--- src/rtl/pic8259_pkg.sv ---
// Shared definitions for the 8259 command path: sequencer states and
// bit positions inside the ICW1, ICW4 and OCW3 command bytes.
package pic8259_pkg;

  typedef enum logic [1:0] {
    CMD_READY = 2'd0,
    WAIT_ICW2 = 2'd1,
    WAIT_ICW3 = 2'd2,
    WAIT_ICW4 = 2'd3
  } cmd_state_t;

  localparam int ICW1_IC4  = 0;
  localparam int ICW1_SNGL = 1;
  localparam int ICW1_ADI  = 2;
  localparam int ICW1_LTIM = 3;

  localparam int ICW4_UPM  = 0;
  localparam int ICW4_AEOI = 1;
  localparam int ICW4_MS   = 2;
  localparam int ICW4_BUF  = 3;
  localparam int ICW4_SFNM = 4;

  localparam int OCW3_RIS  = 0;
  localparam int OCW3_RR   = 1;
  localparam int OCW3_P    = 2;
  localparam int OCW3_SMM  = 5;
  localparam int OCW3_ESMM = 6;

endpackage

--- src/rtl/icw_init_sequencer.sv ---
// ICW1..ICW4 initialization sequencer plus OCW1/OCW3 handling; holds the
// configuration registers consumed by the rest of the interrupt controller.
module icw_init_sequencer
  import pic8259_pkg::*;
#(
  parameter logic [7:0] MASK_RESET_VALUE = 8'h00,
  parameter bit         FORCE_ICW4       = 1'b0
) (
  input  logic       clock,
  input  logic       reset_n,
  input  logic [7:0] internal_data_bus,
  input  logic       write_initial_command_word_1,
  input  logic       write_initial_command_word_2_4,
  input  logic       write_operation_control_word_1,
  input  logic       write_operation_control_word_3,
  output logic       level_or_edge_triggered,
  output logic       single_or_cascade,
  output logic       call_address_interval_4,
  output logic [4:0] interrupt_vector_base,
  output logic [7:0] cascade_config,
  output logic       u8086_or_mcs80,
  output logic       auto_eoi,
  output logic       buffered_mode,
  output logic       buffered_master,
  output logic       special_fully_nested,
  output logic [7:0] interrupt_mask,
  output logic       special_mask_mode,
  output logic       read_register_isr,
  output logic       poll_command,
  output logic       icw1_reset,
  output logic       init_done
);

  cmd_state_t state_q;
  cmd_state_t state_d;
  logic       ic4_q;
  logic       need_icw4;
  logic       icw1_acc;
  logic       icw2_acc;
  logic       icw3_acc;
  logic       icw4_acc;
  logic       ocw1_acc;
  logic       ocw3_acc;
  logic       enter_ready;

  assign need_icw4 = ic4_q | FORCE_ICW4;

  // Next-state and strobe qualification; ICW1 overrides every other strobe
  always_comb begin
    state_d  = state_q;
    icw1_acc = 1'b0;
    icw2_acc = 1'b0;
    icw3_acc = 1'b0;
    icw4_acc = 1'b0;
    ocw1_acc = 1'b0;
    ocw3_acc = 1'b0;
    if (write_initial_command_word_1) begin
      icw1_acc = 1'b1;
      state_d  = WAIT_ICW2;
    end else begin
      case (state_q)
        CMD_READY: begin
          ocw1_acc = write_operation_control_word_1;
          ocw3_acc = write_operation_control_word_3;
        end
        WAIT_ICW2: begin
          if (write_initial_command_word_2_4) begin
            icw2_acc = 1'b1;
            if (!single_or_cascade) state_d = WAIT_ICW3;
            else if (need_icw4)     state_d = WAIT_ICW4;
            else                    state_d = CMD_READY;
          end
        end
        WAIT_ICW3: begin
          if (write_initial_command_word_2_4) begin
            icw3_acc = 1'b1;
            state_d  = need_icw4 ? WAIT_ICW4 : CMD_READY;
          end
        end
        WAIT_ICW4: begin
          if (write_initial_command_word_2_4) begin
            icw4_acc = 1'b1;
            state_d  = CMD_READY;
          end
        end
        default: state_d = CMD_READY;
      endcase
    end
    enter_ready = (state_q != CMD_READY) && (state_d == CMD_READY);
  end

  always_ff @(posedge clock or negedge reset_n) begin
    if (!reset_n) state_q <= CMD_READY;
    else          state_q <= state_d;
  end

  always_ff @(posedge clock or negedge reset_n) begin
    if (!reset_n) begin
      level_or_edge_triggered <= 1'b0;
      single_or_cascade       <= 1'b0;
      call_address_interval_4 <= 1'b0;
      ic4_q                   <= 1'b0;
      interrupt_vector_base   <= 5'd0;
      cascade_config          <= 8'd0;
      u8086_or_mcs80          <= 1'b0;
      auto_eoi                <= 1'b0;
      buffered_mode           <= 1'b0;
      buffered_master         <= 1'b0;
      special_fully_nested    <= 1'b0;
      interrupt_mask          <= MASK_RESET_VALUE;
      special_mask_mode       <= 1'b0;
      read_register_isr       <= 1'b0;
      poll_command            <= 1'b0;
      icw1_reset              <= 1'b0;
      init_done               <= 1'b0;
    end else begin
      icw1_reset   <= icw1_acc;
      poll_command <= ocw3_acc & internal_data_bus[OCW3_P];

      if (icw1_acc) begin
        level_or_edge_triggered <= internal_data_bus[ICW1_LTIM];
        single_or_cascade       <= internal_data_bus[ICW1_SNGL];
        call_address_interval_4 <= internal_data_bus[ICW1_ADI];
        ic4_q                   <= internal_data_bus[ICW1_IC4];
        interrupt_mask          <= MASK_RESET_VALUE;
        special_mask_mode       <= 1'b0;
        read_register_isr       <= 1'b0;
        u8086_or_mcs80          <= 1'b0;
        auto_eoi                <= 1'b0;
        buffered_mode           <= 1'b0;
        buffered_master         <= 1'b0;
        special_fully_nested    <= 1'b0;
        init_done               <= 1'b0;
      end

      if (icw2_acc) interrupt_vector_base <= internal_data_bus[7:3];
      if (icw3_acc) cascade_config        <= internal_data_bus;

      if (icw4_acc) begin
        u8086_or_mcs80       <= internal_data_bus[ICW4_UPM];
        auto_eoi             <= internal_data_bus[ICW4_AEOI];
        buffered_master      <= internal_data_bus[ICW4_MS];
        buffered_mode        <= internal_data_bus[ICW4_BUF];
        special_fully_nested <= internal_data_bus[ICW4_SFNM];
      end

      if (enter_ready) init_done <= 1'b1;

      if (ocw1_acc) interrupt_mask <= internal_data_bus;

      // ESMM and RR act as write enables for their companion bits
      if (ocw3_acc) begin
        if (internal_data_bus[OCW3_ESMM]) special_mask_mode <= internal_data_bus[OCW3_SMM];
        if (internal_data_bus[OCW3_RR])   read_register_isr <= internal_data_bus[OCW3_RIS];
      end
    end
  end

endmodule

--- config.mk ---
export PLATFORM = ihp-sg13g2
export DESIGN_NAME = icw_init_sequencer
export DESIGN_NICKNAME = d
export VERILOG_FILES = /design/src/rtl/pic8259_pkg.sv /design/src/rtl/icw_init_sequencer.sv
export SDC_FILE = /design/constraint.sdc
export NUM_CORES = 1
export LEC_CHECK = 0
export ABC_AREA = 1
export BUFFER_PORTS_ARGS = -buffer_cell sg13g2_buf_4
export CAP_MARGIN = 20
export CORE_UTILIZATION = 45
export CTS_BUF_LIST = sg13g2_buf_8
export DETAILED_ROUTE_END_ITERATION = 7
export GPL_ROUTABILITY_DRIVEN = 0
export MAX_ROUTING_LAYER = Metal4
export PLACE_DENSITY = 0.75
export SLEW_MARGIN = 20
export SYNTH_ARGS = -nofsm -noshare
export SYNTH_HDL_FRONTEND = slang
export SYNTH_SLANG_ARGS = --single-unit
--- constraint.sdc ---
create_clock -name clock -period 1.3 [get_ports clock]
set_clock_uncertainty 0.05 [all_clocks]
set_input_delay 0.13 -clock clock [delete_from_list [all_inputs] [get_ports clock]]
set_output_delay 0.13 -clock clock [all_outputs]
set_load 0.01 [all_outputs]
== Yosys cells after proc, flatten, opt, wreduce, memory -nomap -nowiden ==
Index checks and enable logic that the tools add are counted.

* Eq/ne operators: 3
* Multiplexer cells: 34
* Bitwise gates (word level): 1
* Reduce and logical (&&, ||, !) cells: 7

{| class="wikitable"
|+ Operators by type and width
! operator !! count
|-
| 2-to-1 mux 1 bit || 25
|-
| 2-to-1 mux 8 bit || 2
|-
| 2-to-1 mux 2 bit || 6
|-
| nonzero test 2 bit || 4
|-
| one-hot mux 2 bit (3 select lines) || 1
|-
| == test 2 bit (second input constant) || 2
|-
| logical NOT 2 bit || 2
|-
| == test 2 x 1 -> 1 bit (second input constant) || 1
|-
| AND 1 bit || 1
|-
| logical AND 1 bit || 1
|}

* Word-level logic and storage cells: 63
* Output and inout port bits: 34
* Input bits: 14
* Bits in registers: 37

== Logic depth before layout (Yosys ltp) ==
Gate-level depths: netlist (run 1).

* Word-level depth: 8
* Gate-level depth with buffers: 7
* Depth with buffers taken out: 7

== Least setup slack after synthesis (run 1) ==
OpenSTA, ideal clock, no wires.

* Path type: flip-flop to flip-flop
* Start: register state_q[1]
* End: register cascade_config[0]
* Setup time: 0.126 ns
* Arrival: 0.617 ns
* Clock period less this slack: 0.794 ns
* Buffers on the path: 1
* Required time: 1.124 ns
* Slack: 0.506 ns
* Cell stages (with the launch flop): 6
* Cells stage by stage: dfrbpq_1 > nand2_2 > nor2_2 > nand2_2 > buf_8 > o21ai_1

* Cells in the longest elaborated chain, start to end: 3

{| class="wikitable"
|+ RTL lines
! what !! RTL line !! text
|-
| from (decl) || icw_init_sequencer.sv:34 || <nowiki>cmd_state_t state_q;</nowiki>
|-
| from (signal assigned) || icw_init_sequencer.sv:94 || <nowiki>else state_q <= state_d;</nowiki>
|-
| == test 2 bit || icw_init_sequencer.sv:61 || <nowiki>case (state_q)</nowiki>
|-
| 2-to-1 mux 1 bit || icw_init_sequencer.sv:61 ||
|-
| 2-to-1 mux 1 bit || icw_init_sequencer.sv:57 || <nowiki>if (write_initial_command_word_1) begin</nowiki>
|-
| to (signal assigned) || icw_init_sequencer.sv:137 || <nowiki>if (icw3_acc) cascade_config <= internal_data_bus;</nowiki>
|-
| to (decl) || icw_init_sequencer.sv:20 || <nowiki>output logic [7:0] cascade_config,</nowiki>
|}

Every way passes these cells.
A chain may end at the register's enable or synchronous reset.

== Final worst setup path (run 1) ==
* Start: register state_q[0]
* End: register interrupt_vector_base[0]

* Cells in the longest elaborated chain, start to end: 3

{| class="wikitable"
|+ RTL lines
! what !! RTL line !! text
|-
| == test 2 x 1 -> 1 bit || icw_init_sequencer.sv:61 ||
|-
| 2-to-1 mux 1 bit || icw_init_sequencer.sv:61 ||
|-
| 2-to-1 mux 1 bit || icw_init_sequencer.sv:57 ||
|-
| to (signal assigned) || icw_init_sequencer.sv:136 || <nowiki>if (icw2_acc) interrupt_vector_base <= internal_data_bus[7:3];</nowiki>
|-
| to (decl) || icw_init_sequencer.sv:19 || <nowiki>output logic [4:0] interrupt_vector_base,</nowiki>
|}

Every way passes these cells.

==> flow_metrics.tcl, run 1 <==
set metrics [dict create \
    run_status "finished clean" \
    min_path_cells 3 \
    cts.sinks 37 \
    rsz0062_at_grt "no" \
    cts-buffers-inserted 9 \
    holdWs_ps 80.6 \
    drt.antenna.violating_nets 0 \
    grt_use_metal4_pct 0.0373 \
    cts-root-buf "buf_8" \
    grt_max_degree 9 \
    htree_levels 3 \
    initial_core_util_pct 47.4 \
    syn_nets 177 \
    drv_fanout 0 \
    drc 0 \
    drt-vias-per-instance 5.52 \
    synth_ff_type "dfrbpq_1" \
    ys.warnings.count 1 \
    netlist_area_sq_um 2800 \
    yosysUniqueCellTypes 13 \
    dr.pass1.iters 4 \
    io_pins 48 \
    area_delta_synth_final_pct 33.9 \
    vdd_drop_max_mv 6.10 \
    power.density_nw_per_um2 767 \
    synthTopCellsByCount "39 x nand2_1, 37 x dfrbpq_1, 27 x o21ai_1, 25 x inv_1" \
    fin_setup_tns_ps 0 \
    fillCellCount 301 \
    vias 1270 \
    grt.total_usage_pct 9.29 \
    top_usage_layer "Metal2" \
    syn_avg_cell_area_sq_um 17.2 \
    path_class "flop to flop" \
    max_freq_ghz 0.958 \
    antenna_found_initial 0 \
    wl_per_cell_um 24.7 \
    taps 0 \
    core_area_sq_um 5910 \
    clk_pin_slew_worst_paths_ps 30 \
    ys_top_cells_by_area "dfrbpq_1 65%, nand2_1 10%, o21ai_1 8.7%" \
    drt_wl_total_um 5690 \
    use_metal2_pct 18.3 \
    grt_pass1_vias 1407 \
    hpwl_um 4610 \
    finalMaxSlewViolations 0 \
    nets 243 \
    cts_buffer_depth 2 \
    insertion_delay_ps 170 \
    ys_seq_elements 37 \
    r2r_cells 5 \
    hp-class "input pin to flop" \
    relSlewSlack_pct 89.4 \
    ff2ff_setup_slack_ps 260 \
    drtIter0Drc 75 \
    port_buffers 47 \
    die_h_um 114 \
    p_leak_nw 162 \
    cts_tree "done" \
    ctsHoldBuffers 0 \
    overflow 0 \
    cts_setup_buffers 0 \
    use_metal3_pct 9.47 \
    placementRows 20 \
    arrival_ps 1030 \
    synth_top_area_cell "dfrbpq_1" \
    period_minus_slack_ps 1040 \
    worst_pin_slew_ps 266 \
    required_ps 1290 \
    yosysMostFrequentCell "nand2_1" \
    multiInputGateArea_sq_um 806 \
    synth_top_area_share_pct 64.7 \
    num_antenna_cells 0 \
    yosysSeqAreaShare_pct 64.7 \
    cts_resized 0 \
    synth_cells 163 \
    crit_path_start_kind "flop" \
    drive_gt1_share_pct 27.8 \
    setup_viol 0 \
    maxCapViolCount 0 \
    die_w_um 114 \
    dieArea_sq_um 13000 \
    seqCellArea_sq_um 1810 \
    post-route-period-util_pct 80.3 \
    cp-end-kind "flop" \
    grt_pass1_wl_um 9320 \
    hold_viol 0 \
    cp_max_fo 8 \
]
-- cells in the final DEF, fill, tap and decap left out --
master    instances
buf_4            47
nand2_1          39
dfrbpq_1         37
inv_1            28
o21ai_1          27
buf_1            11
a21oi_1           9
nor2_1            9
buf_8             9
nor2_2            4
nand3_1           4
nand2_2           3
nor3_1            2
inv_2             1
-- flip-flops by register name, summed over array words and instances, names as in the netlist, 2 cells and up --
name and count:
interrupt_vector_base 5, interrupt_mask 8, cascade_config 8, state_q 2
-- power breakdown --
group	switching [mW]	internal (mW)
Sequential	0.0523	1.70
Clock	0.291	0.514
Combinational	0.153	0.169
-- routing by layer --
layer | routed length (um) | vias to the layer above
Metal1 | - | 683
Metal2 | 3250 | 567
Metal3 | 2330 | 20
Metal4 | 110 | 0
Metal5 | 0 | -
-- final cells by class --
cell class,instances,area share (%)
clock buffers,9,5.66
clock inverters,3,0.435
inverters,26,3.82
multi-input cells,97,21.5
flip-flops and latches,37,48.3
repair buffers,58,20.3
-- through the flow --
| stage | instances | setup slack, ps | power, mW | area, sq um | util (%) |
|---|---|---|---|---|---|
| floorplan | 163 | 506 | 1.86 | 2800 | - |
| global placement | 218 | 338 | 2.08 | 3520 | 59.6 |
| CTS | 230 | 268 | 2.90 | 3750 | 63.4 |
| global route | 230 | 154 | 2.99 | 3750 | 63.4 |
| detailed placement | 218 | 280 | 2.09 | 3520 | 59.6 |
| finish | 230 | 256 | 2.88 | 3750 | 63.4 |
-- final timing paths --
kind,startpoint,end
setup / recovery,state_q[0],interrupt_vector_base[0]
hold / removal,internal_data_bus[7],interrupt_mask[7]
setup reg to reg,state_q[0],interrupt_vector_base[0]
hold reg to reg,cascade_config[6],cascade_config[6]
max in group asynchronous,reset_n,icw1_reset
min in group asynchronous,reset_n,cascade_config[5]
-- kinds of logic (layout without fill, tap and decap cells) --
kind of cell,Yosys count,after routing,share of synthesized area (%)
AND/OR/NAND/NOR,61,61,17.1
flip-flops,37,37,64.7
AO/OA/AOI/OAI,36,36,11.7
buffers and inverters,29,96,6.60
-- worst max-delay path, cell delays in order, from the launching register on --
cell and delay (ps):
dfrbpq_1 250, inv_1 70, nor2_2 80, nand3_1 250, buf_1 150, o21ai_1 80
No activity file was read; power rests on OpenSTA's default activity.
==> run 2: changes to the inputs <==
--- a/config.mk
+++ b/config.mk
@@ -5,7 +5,7 @@
 export SDC_FILE = /design/constraint.sdc
 export NUM_CORES = 1
 export LEC_CHECK = 0
-export ABC_AREA = 1
+export ABC_AREA = 0
 export BUFFER_PORTS_ARGS = -buffer_cell sg13g2_buf_4
 export CAP_MARGIN = 20
 export CORE_UTILIZATION = 45
==> constraint.sdc (replaced) <==
create_clock -name clock -period 0.97 [get_ports clock]
set_clock_uncertainty 0.05 [all_clocks]
set_input_delay 0.097 -clock clock [delete_from_list [all_inputs] [get_ports clock]]
set_output_delay 0.097 -clock clock [all_outputs]
set_load 0.01 [all_outputs]
==> flow_metrics.tcl, run 2 <==
set metrics [dict create \
    drive_gt1_share_pct 32.2 \
    period_minus_slack_ps 912 \
    cts-buffers-inserted 9 \
    r2r_cells 4 \
    total_power_mw 3.99 \
    seqCellArea_sq_um 1810 \
    netlist_area_sq_um 2870 \
    synth_ff_type "dfrbpq_1" \
    relSlewSlack_pct 90.9 \
    setup_viol 0 \
    synthMuxAreaShare_pct 14.5 \
    pwr-share-clk_pct 27.1 \
    initial_core_util_pct 48.0 \
    layout_commonest_cell "buf_4" \
    drc 0 \
    min_from "write_initial_command_word_1" \
    placed_area_sq_um 3630 \
    yosysUniqueCellTypes 24 \
    fin_setup_tns_ps 0 \
    nets 212 \
    io_pins 48 \
    p_comb_share_pct 13.2 \
    grt.total_usage_pct 8.80 \
    num_antenna_cells 0 \
    antenna_found_initial 0 \
    die_w_um 115 \
    htree_levels 3 \
    drv_fanout 0 \
    arrival_ps 910 \
    hpwl_um 4450 \
    syn_nets 142 \
    synth_top_area_share_pct 63.1 \
    final_cell_mix "49 x buf_4, 37 x dfrbpq_1, 23 x mux2_1, 16 x buf_1" \
    final_area_sq_um 3860 \
    grt_pass1_wl_um 8670 \
    ff2ff_setup_slack_ps 60 \
    pre_cts_slack_ps 55.4 \
    vias 1151 \
    p_leak_nw 164 \
    maxCapViolCount 0 \
    min_path_cells 2 \
    path_class "flop to flop" \
    insertion_delay_ps 170 \
    cpPeakStageDelay_ps 230 \
    ys_seq_elements 37 \
    synth_comb_area_leader "multiplexers" \
    hp-class "input pin to flop" \
    crit_path_top_delay_cell "dfrbpq_1" \
    seqPwrFrac_pct 59.7 \
    required_ps 970 \
    placementRows 20 \
    cts_tree "done" \
    grt_max_degree 9 \
    synth_xor_area_share_pct 0 \
    die_h_um 115 \
    crit_path_start_kind "flop" \
    area_delta_synth_final_pct 34.5 \
    yosysSeqAreaShare_pct 63.1 \
    rsz0062_at_grt "no" \
    dieArea_sq_um 13200 \
    r2r-start "state_q[1]" \
    final_cells 199 \
    synth_top_area_cell "dfrbpq_1" \
    core_area_sq_um 5990 \
    internal-power_mw 3.31 \
    dp.cells 187 \
    port_buffers 47 \
    max_freq_ghz 1.10 \
    setup_ws_ps 58.3 \
    hold_viol 0 \
    worst_pin_slew_ps 228 \
    run_status "finished clean" \
    multiInputGateArea_sq_um 969 \
    clk_pin_slew_worst_paths_ps 30 \
    p_sw_share_pct 17.0 \
    finalMaxSlewViolations 0 \
    r2r_end "interrupt_vector_base[1]" \
    synthTopCellsByCount "37 x dfrbpq_1, 23 x mux2_1, 11 x a21oi_1, 11 x nand3_1, 10 x nor2b_1" \
    ys_top_cells_by_area "dfrbpq_1 63%, mux2_1 15%, a21oi_1 3.5%" \
    power.density_nw_per_um2 1030 \
    post-route-period-util_pct 94.0 \
    cts_buffer_depth 2 \
    min_to "interrupt_mask[5]" \
    cp_max_fo 7 \
    syn_avg_cell_area_sq_um 22.4 \
    drt-vias-per-instance 5.78 \
    yosys.area_share.simple_pct 12.3 \
    cts.sinks 37 \
    cts-root-buf "buf_8" \
    dr.pass1.iters 4 \
    synth-compound-area-share_pct 6.82 \
    drt.antenna.violating_nets 0 \
    crit_chain "buf_1 -> nor2_2 -> nand2_2 -> mux2_1" \
    reg_top3 "cascade_config: 8 flops, interrupt_mask: 8 flops, interrupt_vector_base: 5 flops" \
    p_switching_mw 0.677 \
    fillCellCount 288 \
    ys.warnings.count 1 \
    taps 0 \
    yosysMostFrequentCell "dfrbpq_1" \
    grt_pass1_vias 1245 \
    overflow 0 \
    cp-end-kind "flop" \
    vdd_drop_max_mv 9.69 \
    drtIter0Drc 56 \
    wl_per_cell_um 28.5 \
    drt_wl_total_um 5680 \
    synth_cells 128 \
]
[run 2: cell count changes in the layout (fill, tap and decap cells not counted), sizes merged, moves of 2 or more]
| cell | previous run | this run |
|---|---|---|
| buf | 67 | 75 |
| mux2 | 0 | 23 |
| o21ai | 27 | 9 |
| nand3 | 4 | 11 |
| nor2 | 13 | 3 |
| nand2 | 42 | 3 |
| inv | 29 | 6 |
| nor2b | 0 | 10 |
| nand2b | 0 | 2 |
| a21oi | 9 | 11 |
| and2 | 0 | 2 |
[run 2: routing by layer]
metal,share of wire [%],wire (um),track usage (%),up-vias
Metal1,-,-,-,616
Metal2,57,3230,16.5,527
Metal3,43,2430,9.65,8
Metal4,0.33,19,0,0
Metal5,0,0,-,-
[run 2: cell type report]
class	instances	share of cell area [%]
repair buffers	66	21.7
clock inverters	3	0.423
multi-input cells	81	25.1
clock buffers	9	5.50
flip-flops and latches	37	46.9
inverters	3	0.423
[run 2: how the worst max path moves through the flow]
| stage | startpoint | end | cells after the start |
|---|---|---|---|
| final | state_q[1] | interrupt_vector_base[1] | 4 |
| after CTS | state_q[1] | cascade_config[0] | 4 |
| after detailed placement | state_q[1] | interrupt_vector_base[0] | 4 |
| after global routing | state_q[1] | interrupt_vector_base[2] | 4 |
| after floorplan | state_q[1] | cascade_config[0] | 3 |
| after global placement | state_q[1] | interrupt_vector_base[4] | 4 |
[run 2: logic make-up after synthesis]
family                 Yosys count
muxes                           23
buffers and inverters           10
DFF                             37
and+or+nand+nor                 37
AOI/OAI and AO/OA               21
[run 2: repair_timing]
action / 4_1_cts / 5_1_grt
hold buffers: 0 / 0
resized for setup: 0 / 1
endpoints found under the setup margin: 0 / 2
hold endpoints to repair: 0 / 0
setup buffers: 0 / 0
[run 2: power groups by stage]
stage | Clock (mW) | Sequential [mW] | Combinational [mW]
floorplan | 0 | 2.42 | 0.180
global placement | 0 | 2.39 | 0.520
detailed placement | 0 | 2.40 | 0.533
CTS | 1.11 | 2.39 | 0.535
global route | 1.16 | 2.40 | 0.567
finish | 1.08 | 2.38 | 0.525
[run 2: worst max-delay path, delay by kind of cell, from the launching register on]
| family | cells | cell delay (ps) |
|---|---|---|
| AND/OR/NAND/NOR | 2 | 250 |
| multiplexers | 1 | 160 |
| flip-flops | 1 | 230 |
| buffers and inverters | 1 | 110 |
[run 2: through the flow]
step | hold WS (ps) | util, %
5_1_grt | 33.0 | 64.5
6_report | 41.5 | 64.5
4_1_cts | 31.5 | 64.5
3_5_place_dp | 212 | 60.7
3_3_place_gp | 209 | 60.7
2_1_floorplan | 79.2 | -
